==> src/rtl/nonce_result_arbiter.sv <==
// nonce_result_arbiter
// Collects golden-nonce reports from NUM_CORES hash cores, holds each in a
// per-core capture register, and serialises them through a round-robin
// arbiter into a small result FIFO that feeds the interrupt-0 data/ack path.
// Everything runs in the S_AXI_ACLK domain.
module nonce_result_arbiter #(
  parameter int NUM_CORES  = 2,
  parameter int NONCE_W    = 64,
  parameter int FIFO_DEPTH = 4,
  parameter int DROP_W     = 16,
  localparam int CORE_W    = (NUM_CORES > 1) ? $clog2(NUM_CORES) : 1,
  localparam int CNT_W     = $clog2(FIFO_DEPTH) + 1
) (
  input  logic                           S_AXI_ACLK,
  input  logic                           S_AXI_ARESETN,
  input  logic                           i_flush,
  input  logic [NUM_CORES-1:0]           i_found,
  input  logic [NUM_CORES*NONCE_W-1:0]   i_nonce,
  output logic                           o_valid,
  output logic [NONCE_W-1:0]             o_nonce,
  output logic [CORE_W-1:0]              o_core,
  input  logic                           i_ack,
  output logic [CNT_W-1:0]               o_count,
  output logic [DROP_W-1:0]              o_drop_cnt
);

  localparam int PTR_W = $clog2(FIFO_DEPTH);
  localparam int DI_W  = $clog2(NUM_CORES + 1);
  localparam int SUM_W = DROP_W + DI_W;

  // Capture registers, one per core
  logic [NUM_CORES-1:0] cap_full;
  logic [NONCE_W-1:0]   cap_nonce [NUM_CORES];

  // Round-robin search start
  logic [CORE_W-1:0]    rr_ptr;

  // Result FIFO storage and bookkeeping
  logic [NONCE_W-1:0]   fifo_nonce [FIFO_DEPTH];
  logic [CORE_W-1:0]    fifo_core  [FIFO_DEPTH];
  logic [PTR_W-1:0]     wr_ptr;
  logic [PTR_W-1:0]     rd_ptr;
  logic [CNT_W-1:0]     count;
  logic [DROP_W-1:0]    drop_cnt;

  // Combinational control
  logic                 pop;
  logic                 can_accept;
  logic                 grant_vld;
  logic [CORE_W-1:0]    grant_idx;
  logic [NUM_CORES-1:0] gnt_mask;
  logic [DI_W-1:0]      drop_inc;
  logic [SUM_W-1:0]     drop_sum;
  logic [DROP_W-1:0]    drop_next;

  assign o_valid    = (count != '0);
  assign o_nonce    = fifo_nonce[rd_ptr];
  assign o_core     = fifo_core[rd_ptr];
  assign o_count    = count;
  assign o_drop_cnt = drop_cnt;

  // A pop frees a slot in the same cycle, so a full FIFO can still take a push.
  assign pop        = o_valid && i_ack;
  assign can_accept = (count < CNT_W'(FIFO_DEPTH)) || pop;

  // Round-robin grant: first full capture register at or after rr_ptr, with wrap.
  always_comb begin
    // NOTE: every output of a combinational block gets a default first so no path leaves it unassigned and infers a latch.
    grant_vld = 1'b0;
    grant_idx = '0;
    for (int i = 0; i < NUM_CORES; i++) begin
      int c;
      c = int'(rr_ptr) + i;
      if (c >= NUM_CORES) c = c - NUM_CORES;
      if (!grant_vld && can_accept && cap_full[c]) begin
        grant_vld = 1'b1;
        grant_idx = CORE_W'(c);
      end
    end
  end

  // Per-core grant mask and number of reports lost this cycle.
  always_comb begin
    gnt_mask = '0;
    drop_inc = '0;
    for (int k = 0; k < NUM_CORES; k++) begin
      gnt_mask[k] = grant_vld && (grant_idx == CORE_W'(k));
      if (i_found[k] && cap_full[k] && !gnt_mask[k]) drop_inc = drop_inc + DI_W'(1);
    end
  end

  // Saturating add of this cycle's drops; the wide sum cannot wrap.
  always_comb begin
    drop_sum  = SUM_W'(drop_cnt) + SUM_W'(drop_inc);
    drop_next = drop_sum[DROP_W-1:0];
    if (drop_sum > SUM_W'({DROP_W{1'b1}})) drop_next = '1;
  end

  // Capture registers: load when empty or when emptied by a same-cycle grant.
  always_ff @(posedge S_AXI_ACLK or negedge S_AXI_ARESETN) begin
    if (!S_AXI_ARESETN) begin
      // NOTE: state is updated with non-blocking assignments so every register samples pre-edge values regardless of statement order.
      cap_full <= '0;
      for (int k = 0; k < NUM_CORES; k++) cap_nonce[k] <= '0;
    end else if (i_flush) begin
      cap_full <= '0;
    end else begin
      for (int k = 0; k < NUM_CORES; k++) begin
        if (i_found[k] && (!cap_full[k] || gnt_mask[k])) begin
          cap_nonce[k] <= i_nonce[k*NONCE_W +: NONCE_W];
          cap_full[k]  <= 1'b1;
        end else if (gnt_mask[k]) begin
          cap_full[k]  <= 1'b0;
        end
      end
    end
  end

  // Round-robin pointer: advance past the granted core, hold otherwise.
  always_ff @(posedge S_AXI_ACLK or negedge S_AXI_ARESETN) begin
    if (!S_AXI_ARESETN) begin
      rr_ptr <= '0;
    end else if (i_flush) begin
      rr_ptr <= '0;
    end else if (grant_vld) begin
      rr_ptr <= (grant_idx == CORE_W'(NUM_CORES - 1)) ? '0 : grant_idx + CORE_W'(1);
    end
  end

  // FIFO storage: written on every grant.
  always_ff @(posedge S_AXI_ACLK or negedge S_AXI_ARESETN) begin
    if (!S_AXI_ARESETN) begin
      // NOTE: the storage array is reset because o_nonce/o_core read it directly and must be zero out of reset.
      for (int i = 0; i < FIFO_DEPTH; i++) begin
        fifo_nonce[i] <= '0;
        fifo_core[i]  <= '0;
      end
    end else if (!i_flush && grant_vld) begin
      fifo_nonce[wr_ptr] <= cap_nonce[grant_idx];
      fifo_core[wr_ptr]  <= grant_idx;
    end
  end

  // FIFO pointers and occupancy; simultaneous push and pop leave count unchanged.
  always_ff @(posedge S_AXI_ACLK or negedge S_AXI_ARESETN) begin
    if (!S_AXI_ARESETN) begin
      wr_ptr <= '0;
      rd_ptr <= '0;
      count  <= '0;
    end else if (i_flush) begin
      wr_ptr <= '0;
      rd_ptr <= '0;
      count  <= '0;
    end else begin
      if (grant_vld) wr_ptr <= wr_ptr + PTR_W'(1);
      if (pop)       rd_ptr <= rd_ptr + PTR_W'(1);
      case ({grant_vld, pop})
        2'b10:   count <= count + CNT_W'(1);
        2'b01:   count <= count - CNT_W'(1);
        default: count <= count;
      endcase
    end
  end

  // Drop counter survives flush; only reset clears it.
  always_ff @(posedge S_AXI_ACLK or negedge S_AXI_ARESETN) begin
    if (!S_AXI_ARESETN) begin
      drop_cnt <= '0;
    end else if (!i_flush) begin
      drop_cnt <= drop_next;
    end
  end

endmodule

==> config.mk <==
export PLATFORM = ihp-sg13g2
export DESIGN_NAME = nonce_result_arbiter
export DESIGN_NICKNAME = d
export VERILOG_FILES = /design/src/rtl/nonce_result_arbiter.sv
export SDC_FILE = /design/constraint.sdc
export NUM_CORES = 1
export LEC_CHECK = 0
export ABC_CLOCK_PERIOD_IN_PS = 1500
export BUFFER_PORTS_ARGS = -buffer_cell sg13g2_buf_1
export CORE_ASPECT_RATIO = 0.8
export CORE_MARGIN = 35
export CORE_UTILIZATION = 58
export CTS_CLUSTER_SIZE = 8
export DETAILED_ROUTE_END_ITERATION = 12
export HOLD_SLACK_MARGIN = 0.1
export PLACE_DENSITY_LB_ADDON = 0.25
export SLEW_MARGIN = 40
export SYNTH_ARGS = -nofsm -noshare
export SYNTH_HDL_FRONTEND = slang
export SYNTH_SLANG_ARGS = --single-unit
==> constraint.sdc <==
create_clock -name S_AXI_ACLK -period 1.5 [get_ports S_AXI_ACLK]
set_input_delay 0.225 -clock S_AXI_ACLK [delete_from_list [all_inputs] [get_ports S_AXI_ACLK]]
set_output_delay 0.225 -clock S_AXI_ACLK [all_outputs]
set_load 0.01 [all_outputs]
# Word level (Yosys, flattened, before mapping)

Cells that the tools add are included.

Add/subtract/negate cells: 10
$lt $le $gt $ge: 10
Equal/unequal tests: 2
Muxes and demuxes: 44
Bitwise logic cells: 5
Reduce and logical (&&, ||, !) cells: 31

Operators with widths:

| cell                                                                              | number |
|---|---|
| 64-bit 2-to-1 mux                                                                 | 6 |
| 256-bit bitwise mux                                                               | 1 |
| 64-bit binary-select mux with 2-bit select                                        | 1 |
| 64-bit demux with 2-bit select                                                    | 1 |
| 32-bit by 3-bit < comparator with 1-bit output, second input constant             | 2 |
| 32-bit 2-to-1 mux                                                                 | 2 |
| 1-bit 2-to-1 mux                                                                  | 21 |
| 16-bit by 2-bit adder with 17-bit output                                          | 1 |
| 17-bit by 16-bit greater-than comparator with 1-bit output, second input constant | 1 |
| 16-bit 2-to-1 mux                                                                 | 1 |
| 1-bit logical AND                                                                 | 14 |
| 2-bit 2-to-1 mux                                                                  | 6 |
| 3-bit nonzero test                                                                | 4 |
| 2-bit by 1-bit adder with 2-bit output, second input constant                     | 3 |
| 3-bit >= comparator, second input constant                                        | 2 |
| 1-bit logical NOT                                                                 | 6 |
| 2-bit inverter with 3-bit output                                                  | 2 |
| 3-bit case mux with 2 select lines                                                | 1 |
| 4-bit bitwise mux                                                                 | 1 |
| 2-bit >= comparator, second input constant                                        | 2 |
| 2-bit AND reduction                                                               | 2 |
| 2-bit nonzero test                                                                | 2 |
| 3-bit by 1-bit adder with 3-bit output, second input constant                     | 1 |
| 1-bit logical OR                                                                  | 3 |
| 15 further kinds                                                                  | 16 |

Register bits: 414
Input bits: 134
Output and inout port bits: 85
Word-level logic and storage cells: 119

# Longest topological paths before layout

Gate-level depths: netlist of the first run.

Depth after elaboration: 21
Mapped depth: 9
Gate-level depth less buffers: 5

# Least setup slack after synthesis of the first run

Ideal clock, no wire load.

Kind: input-to-reg
From: input port i_ack
To: register drop_cnt[7] (netlist: o_drop_cnt[7])
Library setup time: 0.122 ns
Arrival time: 1.074 ns
Required time: 1.378 ns
Slack: 0.304 ns
Stages on the path: 8
Buffers on the path: 3
Cell sequence: buf_8 -> nand2b_2 -> nor3_1 -> a221oi_1 -> buf_4 -> buf_4 -> nor3_1 -> mux2_1

Word-level cells in the longest chain between the ends: 18
Elaborated cells on any way between the ends: 23
Those cells by class: add/sub (2); order compare (1); mux (7); bitwise (1); reduce/logical (12)

RTL lines:

| element                                                    | RTL line | RTL |
|---|---|---|
| start, declared                                            | 22       | `input logic i_ack,` |
| 1-bit logical AND (*)                                      | 63       | `assign pop = o_valid && i_ack;` |
| 1-bit logical OR (*)                                       | 64       | `assign can_accept = (count < CNT_W'(FIFO_DEPTH)) \|\| pop;` |
| 1-bit logical AND                                          | 75       | `if (!grant_vld && can_accept && cap_full[c]) begin` |
| 1-bit 2-to-1 mux                                           | 75       |  |
| 1-bit logical NOT                                          | 75       |  |
| 1-bit logical AND (2 in series)                            | 75       |  |
| 1-bit 2-to-1 mux                                           | 75       |  |
| 1-bit inverter                                             | 87       | `gnt_mask[k] = grant_vld && (grant_idx == CORE_W'(k));` |
| 1-bit logical AND                                          | 87       |  |
| 1-bit logical NOT                                          | 88       | `if (i_found[k] && cap_full[k] && !gnt_mask[k]) drop_inc = drop_inc + DI_W'(1);` |
| 1-bit logical AND                                          | 88       |  |
| 1-bit 2-to-1 mux                                           | 88       |  |
| 2-bit by 1-bit adder with 2-bit output                     | 88       |  |
| 2-bit 2-to-1 mux (*)                                       | 88       |  |
| 16-bit by 2-bit adder with 17-bit output (*)               | 94       | `drop_sum = SUM_W'(drop_cnt) + SUM_W'(drop_inc);` |
| 17-bit by 16-bit greater-than comparator with 1-bit output | 96       | `if (drop_sum > SUM_W'({DROP_W{1'b1}})) drop_next = '1;` |
| 16-bit 2-to-1 mux (*)                                      | 96       |  |
| end signal, assigned                                       | 170      | `drop_cnt <= drop_next;` |
| end, declared                                              | 44       | `logic [DROP_W-1:0] drop_cnt;` |

Every way passes the cells marked *; elsewhere a longest branch is shown, timed or not.
A chain may end at the register's enable or synchronous reset.

# Worst setup path after layout of the first run

From: register rd_ptr[0]
To: output port o_nonce[3]

Word-level cells in the longest chain between the ends: 4

RTL lines:

| element                                                | RTL line | RTL |
|---|---|---|
| start, declared                                        | 42       | `logic [PTR_W-1:0] rd_ptr;` |
| start signal, assigned                                 | 156      | `if (pop) rd_ptr <= rd_ptr + PTR_W'(1);` |
| 2-bit inverter with 3-bit output (not written as such) | 57       | `assign o_nonce = fifo_nonce[rd_ptr];` |
| 64-bit binary-select mux with 2-bit select             | 57       |  |
| 64-bit 2-to-1 mux (not written as such) (2 in series)  | 57       |  |
| end, declared                                          | 20       | `output logic [NONCE_W-1:0] o_nonce,` |

No other way between the ends. The select of a mux whose other input is x is not followed.

==> results of run 1 <==
==> per-layer routing <==
| metal | wire [um] | vias to the layer above | GRT usage (%) |
|---|---|---|---|
| Metal5 | 0 | - | 0 |
| Metal4 | 539 | 0 | 0 |
| Metal3 | 29920 | 96 | 14.37 |
| Metal2 | 34360 | 5319 | 20.44 |
| Metal1 | - | 5749 | - |
==> power by group through the flow <==
stage          combinational [mW]  sequential, mW  clock [mW]
3_5_place_dp                 5.75            21.1           0
2_1_floorplan                4.04            20.6           0
3_3_place_gp                 5.65            21.0           0
5_1_grt                      6.45            21.3        9.33
6_report                     5.95            21.0        8.93
4_1_cts                      6.03            21.0        8.99
==> critical path, stage by stage, from the launching register on <==
cell and delay (ps):
dfrbpq_2 200, buf_8 110, buf_4 150, mux4_1 270, buf_1 120
==> worst paths after layout <==
kind	start	end	slack, ps
max in group asynchronous	S_AXI_ARESETN	cap_nonce[83]$_DFFE_PN0P_	550
min	i_flush	cap_full[0]$_DFFE_PN0P_	250
min reg2reg	fifo_core[0]$_DFFE_PN0P_	fifo_core[0]$_DFFE_PN0P_	290
max reg2reg	cap_full[0]$_DFFE_PN0P_	fifo_nonce[233]$_DFFE_PN0P_	110
min in group asynchronous	S_AXI_ARESETN	cap_nonce[122]$_DFFE_PN0P_	270
max	rd_ptr[0]$_DFFE_PN0P_	o_nonce[3]	90
==> sequential cells by signal, summed over array words and instances, names as in the netlist <==
name and cells:
o_drop_cnt 16, cap_full 2, rd_ptr 2, fifo_core 4
cap_nonce 128, fifo_nonce 256, rr_ptr 1, o_count 3
wr_ptr 2
==> timing repair <==
item,in CTS,in global routing
pin swaps,0,2
setup endpoints to repair,51,70
setup buffers,0,2
hold buffers,130,0
endpoints found under the hold margin,130,0
gates resized for setup,13,13
==> synthesized netlist by cell type, drive strengths merged <==
master	instances
nand2	30
nand2b	6
a221oi	1
nand4	2
a22oi	1
nor2	14
nand3	7
xnor2	4
or2	5
or3	1
o21ai	5
buf	84
nor3	9
a21oi	8
mux2	464
and3	2
nor2b	1
or4	2
xor2	2
dfrbpq	414
nor4	6
inv	14
a21o	2
mux4	65
nand3b	3
==> stage by stage <==
| stage | setup TNS (ps) | std cells |
|---|---|---|
| 2_1_floorplan | 0 | 1152 |
| 3_3_place_gp | 0 | 1509 |
| 3_5_place_dp | -1092 | 1510 |
| 4_1_cts | -83.94 | 1706 |
| 5_1_grt | -3.443 | 1708 |
| 6_report | 0 | 1708 |
==> kinds of logic after synthesis <==
| logic type | count (synthesis) |
|---|---|
| XOR/XNOR | 6 |
| flip-flops | 414 |
| AND/OR/NAND/NOR | 88 |
| AO/OA/AOI/OAI | 17 |
| multiplexers | 529 |
| buffers and inverters | 98 |
==> area by class of cell <==
class / instances / area, sq um / area share (%)
inverter: 14 / 76.20 / 0.1853
clock buffer: 65 / 2752 / 6.692
multi-input combinational: 640 / 11950 / 29.06
clock inverter: 1 / 7.258 / 0.01765
timing repair buffer: 574 / 6058 / 14.73
sequential: 414 / 20280 / 49.31
==> impl_metrics.env, run 1 <==
export IMPL_fin_crit_sh_pct=94.07
export IMPL_grt_pass1_vias=12760
export IMPL_post_route_util_pct=72.29
export IMPL_dr_pass1_iters=6
export IMPL_cts_buffer_depth=3
export IMPL_final_common_cell="mux2_1"
export IMPL_synth_avg_cell_area_sq_um=29.12
export IMPL_hold_ws_ps=248.7
export IMPL_gp_congestion=0.5462
export IMPL_core_sq_um=56900
export IMPL_total_power_mw=35.90
export IMPL_min_path_type="primary input to register"
export IMPL_die_y_um=285.1
export IMPL_clkSlewWorstSetupHoldPaths_ps=30
export IMPL_ys_warn_count=1
export IMPL_synth_simple_area_share_pct=2.352
export IMPL_first_iter_violations=447
export IMPL_crit_path_end_kind="primary output"
export IMPL_via_per_inst=6.536
export IMPL_hold_viol=0
export IMPL_p_leak_nw=1383
export IMPL_synth_compound_area_share_pct=0.5191
export IMPL_cp_start_kind="register"
export IMPL_crit_type="register to primary output"
export IMPL_min_delay_path_depth=3
export IMPL_clock_latency_ps=340
export IMPL_comb_power_share_pct=16.6
export IMPL_synth_seq_area_share_pct=60.45
export IMPL_synth_top_cells_by_area="dfrbpq_1 60%, mux2_1 25%, mux4_1 7.4%, buf_8 2.0%, buf_4 0.87%"
export IMPL_antenna_cells=0
export IMPL_synth_top_cell_by_area="dfrbpq_1"
export IMPL_synth_comb_area_leader="multiplexers"
export IMPL_n_tap_cell=0
export IMPL_power_switching_mw=6.653
export IMPL_power_density_nw_per_um2=872.8
export IMPL_design_area_sq_um=41130
export IMPL_status="completed"
export IMPL_path_max_fanout=8
export IMPL_arrival_ps=1190
export IMPL_setup_ws_ps=88.97
export IMPL_netlist_instances=1152
export IMPL_r2r_cells=7
export IMPL_place_area_sq_um=36090
export IMPL_nNetsFinal=1839
export IMPL_synthDominantCellAreaShare_pct=60.45
export IMPL_syn_nets=1286
export IMPL_drv_fanout=0
export IMPL_fin_skew_ps=13.19
export IMPL_fin_crit_ps=1411
export IMPL_internal_power_mw=29.24
export IMPL_rsz0062_at_grt="yes"
export IMPL_die_area_sq_um=96630
export IMPL_io_pins=219
export IMPL_ys_seq_elements=414
export IMPL_grt_overflow=0
export IMPL_synthMuxAreaShare_pct=32.48
export IMPL_report_final_slew_viol_count=0
export IMPL_p_sw_share_pct=18.53
export IMPL_cts_sinks=414
export IMPL_post_dp_hpwl_um=48220
export IMPL_maxCapViolCount=0
export IMPL_tightest_slew_ps=291.5
export IMPL_initial_utilization_pct=58.96
export IMPL_cts_tree="done"
export IMPL_die_w_um=338.9
export IMPL_area_delta_synth_final_pct=22.59
export IMPL_fillers=2092
export IMPL_wirelength_um=64810
export IMPL_clkPwrFrac_pct=24.9
export IMPL_htreeDepth=3
export IMPL_final_antenna_net_count=0
export IMPL_grt_max_degree=9
export IMPL_drc_errors=0
export IMPL_mostFrequentLayoutCells="464 x mux2_1, 413 x dfrbpq_1, 329 x buf_1, 130 x dlygate4sd3_1, 65 x mux4_1"
export IMPL_io_buffers=218
export IMPL_setup_viol=0
export IMPL_yosysUniqueCellTypes=33
export IMPL_rows=56
export IMPL_seqPwrFrac_pct=58.6
export IMPL_antenna_found_initial=0
export IMPL_vias=11160
export IMPL_synth_xor_area_share_pct=0.2596
export IMPL_cp_data_required_time_ps=1270
export IMPL_clock_fmax_mhz=708.7
export IMPL_wl_per_cell_um=37.95
export IMPL_grt_usage_pct=8.553
export IMPL_ir_drop_v=0.01564
export IMPL_cts_root_buf="buf_8"
export IMPL_cts_buffers=61
export IMPL_detailedPlace_worstSlack_ps=-51.98
export IMPL_layout_drive_gt1_share_pct=11.01
export IMPL_maxSlewHeadroom_pct=88.37
export IMPL_grt_pass1_wl_um=97410
export IMPL_syn_cell_area_sq_um=33550
(Power assumes the default switching activity.)
==> run 2, diff against run 1 <==
--- a/config.mk
+++ b/config.mk
@@ -14,6 +14,7 @@
 export DETAILED_ROUTE_END_ITERATION = 12
 export HOLD_SLACK_MARGIN = 0.1
 export PLACE_DENSITY_LB_ADDON = 0.25
+export RECOVER_POWER = 50
 export SLEW_MARGIN = 40
 export SYNTH_ARGS = -nofsm -noshare
 export SYNTH_HDL_FRONTEND = slang
==> impl_metrics.env, run 2 (synthesis results as in run 1) <==
export IMPL_rsz0062_at_grt="yes"
export IMPL_largest_reg_flops=256
export IMPL_crit_slowest_cell="mux4_1"
export IMPL_nNetsFinal=1839
export IMPL_grt_use_metal3_pct=14.37
export IMPL_p_leak_nw=1387
export IMPL_maxCapViolCount=0
export IMPL_report_final_slew_viol_count=0
export IMPL_wirelength_um=64760
export IMPL_cp_start_kind="register"
export IMPL_crit_path_end_kind="primary output"
export IMPL_crit_type="register to primary output"
export IMPL_max_stage_delay_ps=270
export IMPL_r2r_setup_slack_ps=110
export IMPL_clkSlewWorstSetupHoldPaths_ps=30
export IMPL_cts_buffer_depth=3
export IMPL_antenna_cells=0
export IMPL_total_power_mw=35.87
export IMPL_gp_congestion=0.5462
export IMPL_core_sq_um=56900
export IMPL_ir_drop_v=0.01562
export IMPL_via_per_inst=6.528
export IMPL_io_buffers=218
export IMPL_post_dp_hpwl_um=48220
export IMPL_cts_root_buf="buf_8"
export IMPL_rows=56
export IMPL_power_density_nw_per_um2=876.1
export IMPL_tns_ps=0
export IMPL_dr_pass1_iters=6
export IMPL_htreeDepth=3
export IMPL_cts_tree="done"
export IMPL_metal4_length_um=575
export IMPL_metal2_usage_pct=20.44
export IMPL_top_register="fifo_nonce"
export IMPL_cts_buffers=61
export IMPL_die_area_sq_um=96630
export IMPL_wl_per_cell_um=37.91
export IMPL_fin_skew_ps=12.40
export IMPL_path_max_fanout=8
export IMPL_cp_data_required_time_ps=1270
export IMPL_mostFrequentLayoutCells="464 x mux2_1, 413 x dfrbpq_1, 365 x buf_1, 130 x dlygate4sd3_1, 65 x mux4_1"
export IMPL_layout_drive_gt1_share_pct=8.841
export IMPL_clock_latency_ps=340
export IMPL_tightest_slew_ps=284.6
export IMPL_drc_errors=0
export IMPL_vias=11150
export IMPL_gr_max_usage_layer="Metal2"
export IMPL_setup_viol=0
export IMPL_post_route_util_pct=71.95
export IMPL_maxSlewHeadroom_pct=88.65
export IMPL_min_path_type="primary input to asynchronous set/reset pin"
export IMPL_status="completed"
export IMPL_area_delta_synth_final_pct=22.02
export IMPL_io_pins=219
export IMPL_grt_usage_pct=8.553
export IMPL_crit_chain="buf_8 > buf_4 > mux4_1 > buf_1"
export IMPL_metal3_length_um=29940
export IMPL_n_tap_cell=0
export IMPL_grtUsagemetal4_pct=0
export IMPL_antenna_found_initial=0
export IMPL_grt_pass1_wl_um=97410
export IMPL_drt_metal2_wl_um=34240
export IMPL_first_iter_violations=482
export IMPL_grt_overflow=0
export IMPL_fin_crit_sh_pct=94.08
export IMPL_fin_crit_ps=1411
export IMPL_hold_viol=0
export IMPL_die_w_um=338.9
export IMPL_final_common_cell="mux2_1"
export IMPL_grt_max_degree=9
export IMPL_drv_fanout=0
export IMPL_final_antenna_net_count=0
export IMPL_arrival_ps=1190
export IMPL_die_y_um=285.1
export IMPL_cts_sinks=414
export IMPL_hold_ws_ps=217.3
export IMPL_initial_utilization_pct=58.96
export IMPL_clock_fmax_mhz=708.6
export IMPL_grt_pass1_vias=12760
[run 2: cell count changes in the layout (fill, tap and decap cells not counted)]
cell	previous run	this run
buf_1	329	365
buf_2	64	38
dlygate4sd2_1	0	1
buf_8	34	26
buf_4	26	23
[run 2: through the flow]
| stage | std cells | setup WS, ps | area (sq um) |
|---|---|---|---|
| floorplan | 1152 | 303.5 | 33550 |
| global placement | 1509 | 19.98 | 36080 |
| detailed placement | 1510 | -51.98 | 36090 |
| CTS | 1706 | -28.07 | 41050 |
| global route | 1708 | -3.443 | 40940 |
| finish | 1708 | 88.74 | 40940 |
[run 2: final timing paths]
check / to / cells after the start / start
worst max-delay path: o_nonce[3] / 4 / rd_ptr[0]$_DFFE_PN0P_
worst min-delay path: cap_nonce[123]$_DFFE_PN0P_ / 1 / S_AXI_ARESETN
worst max register to register: fifo_nonce[233]$_DFFE_PN0P_ / 7 / cap_full[0]$_DFFE_PN0P_
worst min register to register: fifo_core[0]$_DFFE_PN0P_ / 2 / fifo_core[0]$_DFFE_PN0P_
max in group asynchronous: fifo_nonce[34]$_DFFE_PN0P_ / 5 / S_AXI_ARESETN
min in group S_AXI_ACLK: cap_full[1]$_DFFE_PN0P_ / 3 / i_flush
[run 2: worst max-delay path, delay by kind of cell (launching register included)]
| kind | cells | cell delay (ps) |
|---|---|---|
| buffers and inverters | 3 | 380 |
| multiplexers | 1 | 270 |
| flip-flops | 1 | 200 |
[run 2: layout make-up]
cell class / count / area, sq um
fillers: 2119 / 15960
inverters: 14 / 76.20
repair buffers: 574 / 5866
flip-flops and latches: 414 / 20280
clock buffers: 65 / 2752
multi-input cells: 640 / 11950
clock inverters: 1 / 7.258
[run 2: where the power goes]
group | switching [mW] | internal (mW)
clock network | 3.10 | 5.83
logic | 2.28 | 3.64
registers | 1.27 | 19.7
total | 6.65 | 29.2
[run 2: routing by layer]
layer   up-vias  part of all wire [%]
Metal5        -                     0
Metal4        0                  0.89
Metal3       77                    46
Metal2     5317                    53
Metal1     5755                     -
[run 2: what timing repair did]
action                     in CTS  in global routing
setup endpoints to repair      51                 70
setup buffers                   0                  2
pin swaps                       0                  2
hold buffers                  130                  0
resized for setup              13                 13
hold endpoints to repair      130                  0
==> run 3, diff against run 2 <==
--- a/config.mk
+++ b/config.mk
@@ -5,6 +5,7 @@
 export SDC_FILE = /design/constraint.sdc
 export NUM_CORES = 1
 export LEC_CHECK = 0
+export ABC_AREA = 1
 export ABC_CLOCK_PERIOD_IN_PS = 1500
 export BUFFER_PORTS_ARGS = -buffer_cell sg13g2_buf_1
 export CORE_ASPECT_RATIO = 0.8
==> impl_metrics.env, run 3 <==
export IMPL_top_register="fifo_nonce"
export IMPL_synth_compound_area_share_pct=6.519
export IMPL_cp_common_cell="buf_1"
export IMPL_fin_skew_ps=9.883
export IMPL_path_max_fanout=3
export IMPL_grtUsagemetal4_pct=0.04365
export IMPL_drc_errors=0
export IMPL_io_buffers=218
export IMPL_path_delay_family="buffers and inverters"
export IMPL_grt_pass1_wl_um=104600
export IMPL_total_power_mw=37.23
export IMPL_grt_usage_pct=9.167
export IMPL_gr_max_usage_layer="Metal2"
export IMPL_hold_viol=0
export IMPL_max_stage_delay_ps=190
export IMPL_post_dp_hpwl_um=52230
export IMPL_wl_per_cell_um=34.29
export IMPL_grt_use_metal3_pct=14.47
export IMPL_vias=13180
export IMPL_clkSlewWorstSetupHoldPaths_ps=30
export IMPL_layout_drive_gt1_share_pct=16.75
export IMPL_arrival_ps=2030
export IMPL_synth_top_cells_by_area="dfrbpq_1 61%, mux2_1 24%, a21oi_1 3.9%, nand2_1 3.2%, buf_1 2.3%"
export IMPL_tns_ps=-7963
export IMPL_fillers=1979
export IMPL_nNetsFinal=2209
export IMPL_htreeDepth=3
export IMPL_die_y_um=284.7
export IMPL_initial_utilization_pct=58.84
export IMPL_cp_depth=22
export IMPL_syn_cell_area_sq_um=33420
export IMPL_yosysUniqueCellTypes=28
export IMPL_seqCellArea_sq_um=20290
export IMPL_dp_cells=1846
export IMPL_synth_comb_area_leader="multiplexers"
export IMPL_cts_root_buf="buf_8"
export IMPL_grt_max_degree=9
export IMPL_ys_seq_elements=414
export IMPL_grt_pass1_vias=14070
export IMPL_synth_top_cells_by_count="446 x mux2_1, 414 x dfrbpq_1, 149 x nand2_1, 144 x a21oi_1, 104 x buf_1"
export IMPL_fin_crit_ps=1807
export IMPL_die_w_um=338.4
export IMPL_ys_warn_count=1
export IMPL_synth_top_cell_by_area="dfrbpq_1"
export IMPL_final_cells=2078
export IMPL_synth_flop_cell="dfrbpq_1"
export IMPL_area_delta_synth_final_pct=31.26
export IMPL_netlist_instances=1444
export IMPL_cp_start_kind="register"
export IMPL_synth_xor_area_share_pct=0.3041
export IMPL_crit_type="register to register"
export IMPL_design_area_sq_um=43860
export IMPL_cp_num_buf_inv=14
export IMPL_final_antenna_net_count=0
export IMPL_setup_viol=59
export IMPL_ir_drop_v=0.01254
export IMPL_cts_buffers=61
export IMPL_synthDominantCellAreaShare_pct=60.70
export IMPL_synth_simple_area_share_pct=5.082
export IMPL_multi_input_area_sq_um=12390
export IMPL_gp_congestion=0.5335
export IMPL_metal2_usage_pct=22.94
export IMPL_cts_tree="done"
export IMPL_die_area_sq_um=96330
export IMPL_place_area_sq_um=37180
export IMPL_mostFrequentLayoutCells="446 x mux2_1, 410 x dfrbpq_1, 354 x buf_1, 139 x nand2_1, 130 x dlygate4sd3_1"
export IMPL_largest_reg_flops=256
export IMPL_grt_overflow=0
export IMPL_p_leak_nw=1260
export IMPL_yosysMostFrequentCell="mux2_1"
export IMPL_synth_avg_cell_area_sq_um=23.14
export IMPL_clock_fmax_mhz=553.5
export IMPL_rows=56
export IMPL_final_common_cell="mux2_1"
export IMPL_rsz0062_at_grt="yes"
export IMPL_fin_crit_sh_pct=120.4
export IMPL_drv_fanout=0
export IMPL_dr_pass1_iters=5
export IMPL_min_path_type="primary input to register"
export IMPL_min_delay_path_depth=2
export IMPL_core_sq_um=56800
export IMPL_status="finished, violations left"
export IMPL_first_iter_violations=697
export IMPL_maxCapViolCount=0
export IMPL_wirelength_um=71250
export IMPL_power_density_nw_per_um2=848.9
export IMPL_cts_buffer_depth=3
export IMPL_synth_seq_area_share_pct=60.70
export IMPL_cp_data_required_time_ps=1720
export IMPL_antenna_cells=0
export IMPL_crit_slowest_cell="dfrbpq_2"
export IMPL_io_pins=219
export IMPL_crit_chain="inv_2 > nand2_2 > nand2_2 > nand2_2 > nand3_1 > buf_1 > nor2_2 > buf_1 > buf_2 > buf_1 > buf_1 > buf_1 > buf_1 > buf_1 > buf_1 > buf_1 > buf_1 > buf_1 > buf_1 > nor2_1 > xnor2_1 > nand2_2"
export IMPL_n_tap_cell=0
export IMPL_failed_checks="negative setup slack"
export IMPL_maxSlewHeadroom_pct=83.32
export IMPL_crit_path_end_kind="register"
export IMPL_synthMuxAreaShare_pct=24.22
export IMPL_antenna_found_initial=0
export IMPL_r2r_cells=22
export IMPL_report_final_slew_viol_count=0
export IMPL_syn_nets=1578
export IMPL_setup_ws_ps=-306.7
export IMPL_tightest_slew_ps=418.2
export IMPL_clock_latency_ps=340
export IMPL_cts_sinks=414
export IMPL_via_per_inst=6.342
==> run 3: path summary, 6_finish.rpt <==
check,startpoint,end,slack [ps]
worst max-delay path,rr_ptr$_DFFE_PN0P_,o_drop_cnt[0]$_DFFE_PN0N_,-310
worst min-delay path,i_flush,o_count[2]$_DFFE_PN0P_,170
worst min register to register,cap_nonce[63]$_DFFE_PN0P_,cap_nonce[63]$_DFFE_PN0P_,310
worst max register to register,rr_ptr$_DFFE_PN0P_,o_drop_cnt[0]$_DFFE_PN0N_,-310
max in group asynchronous,S_AXI_ARESETN,cap_nonce[17]$_DFFE_PN0P_,-200
min in group asynchronous,S_AXI_ARESETN,cap_nonce[59]$_DFFE_PN0P_,470
==> run 3: report_power, final <==
part / switching [mW] / internal, mW / total, mW
Clock: 3.11 / 5.83 / 8.94
Combinational: 3.42 / 4.14 / 7.56
Sequential: 1.25 / 19.5 / 20.7
Total: 7.79 / 29.4 / 37.2
==> run 3: metal layers <==
layer   routed length, um  vias to the layer above
Metal5                  0                        -
Metal4               1223                        0
Metal3              30440                      183
Metal2              39580                     6269
Metal1                  -                     6727
==> run 3: cell type report <==
type | count | share of cell area (%)
inverter | 26 | 0.3888
clock buffer | 65 | 6.275
multi-input combinational | 893 | 28.24
timing repair buffer | 679 | 18.83
sequential | 414 | 46.25
clock inverter | 1 | 0.01655
==> run 3: repair_timing <==
item,4_1_cts,5_1_grt
pin swaps,15,44
gates cloned,0,0
hold endpoints to repair,128,0
setup buffers,23,21
hold buffers,128,0
resized for setup,88,181
endpoints found under the setup margin,81,262
==> run 3: logic make-up (layout without fill, tap and decap cells) <==
family,Yosys count,count (layout)
compound gates,226,226
flops,414,414
simple gates,214,214
buf+inv,137,771
mux,446,446
xor+xnor,7,7
==> run 3: per-stage QoR <==
step | hold WS (ps) | utilization [%] | setup WS (ps)
5_1_grt | 138.7 | 77.23 | -447.3
6_report | 166.5 | 77.23 | -306.7
3_5_place_dp | 300.6 | 65.45 | -350.0
2_1_floorplan | 266.9 | - | -296.7
4_1_cts | 138.6 | 74.94 | -245.6
3_3_place_gp | 295.1 | 65.39 | -262.2
==> run 3: worst register-to-register path: cells and delay by family, from the launching register on <==
kind,cells,stage delay (ps)
xor gates and xnor gates,1,100
buffers and inverters,14,980
DFF,1,190
and+or+nand+nor,7,430
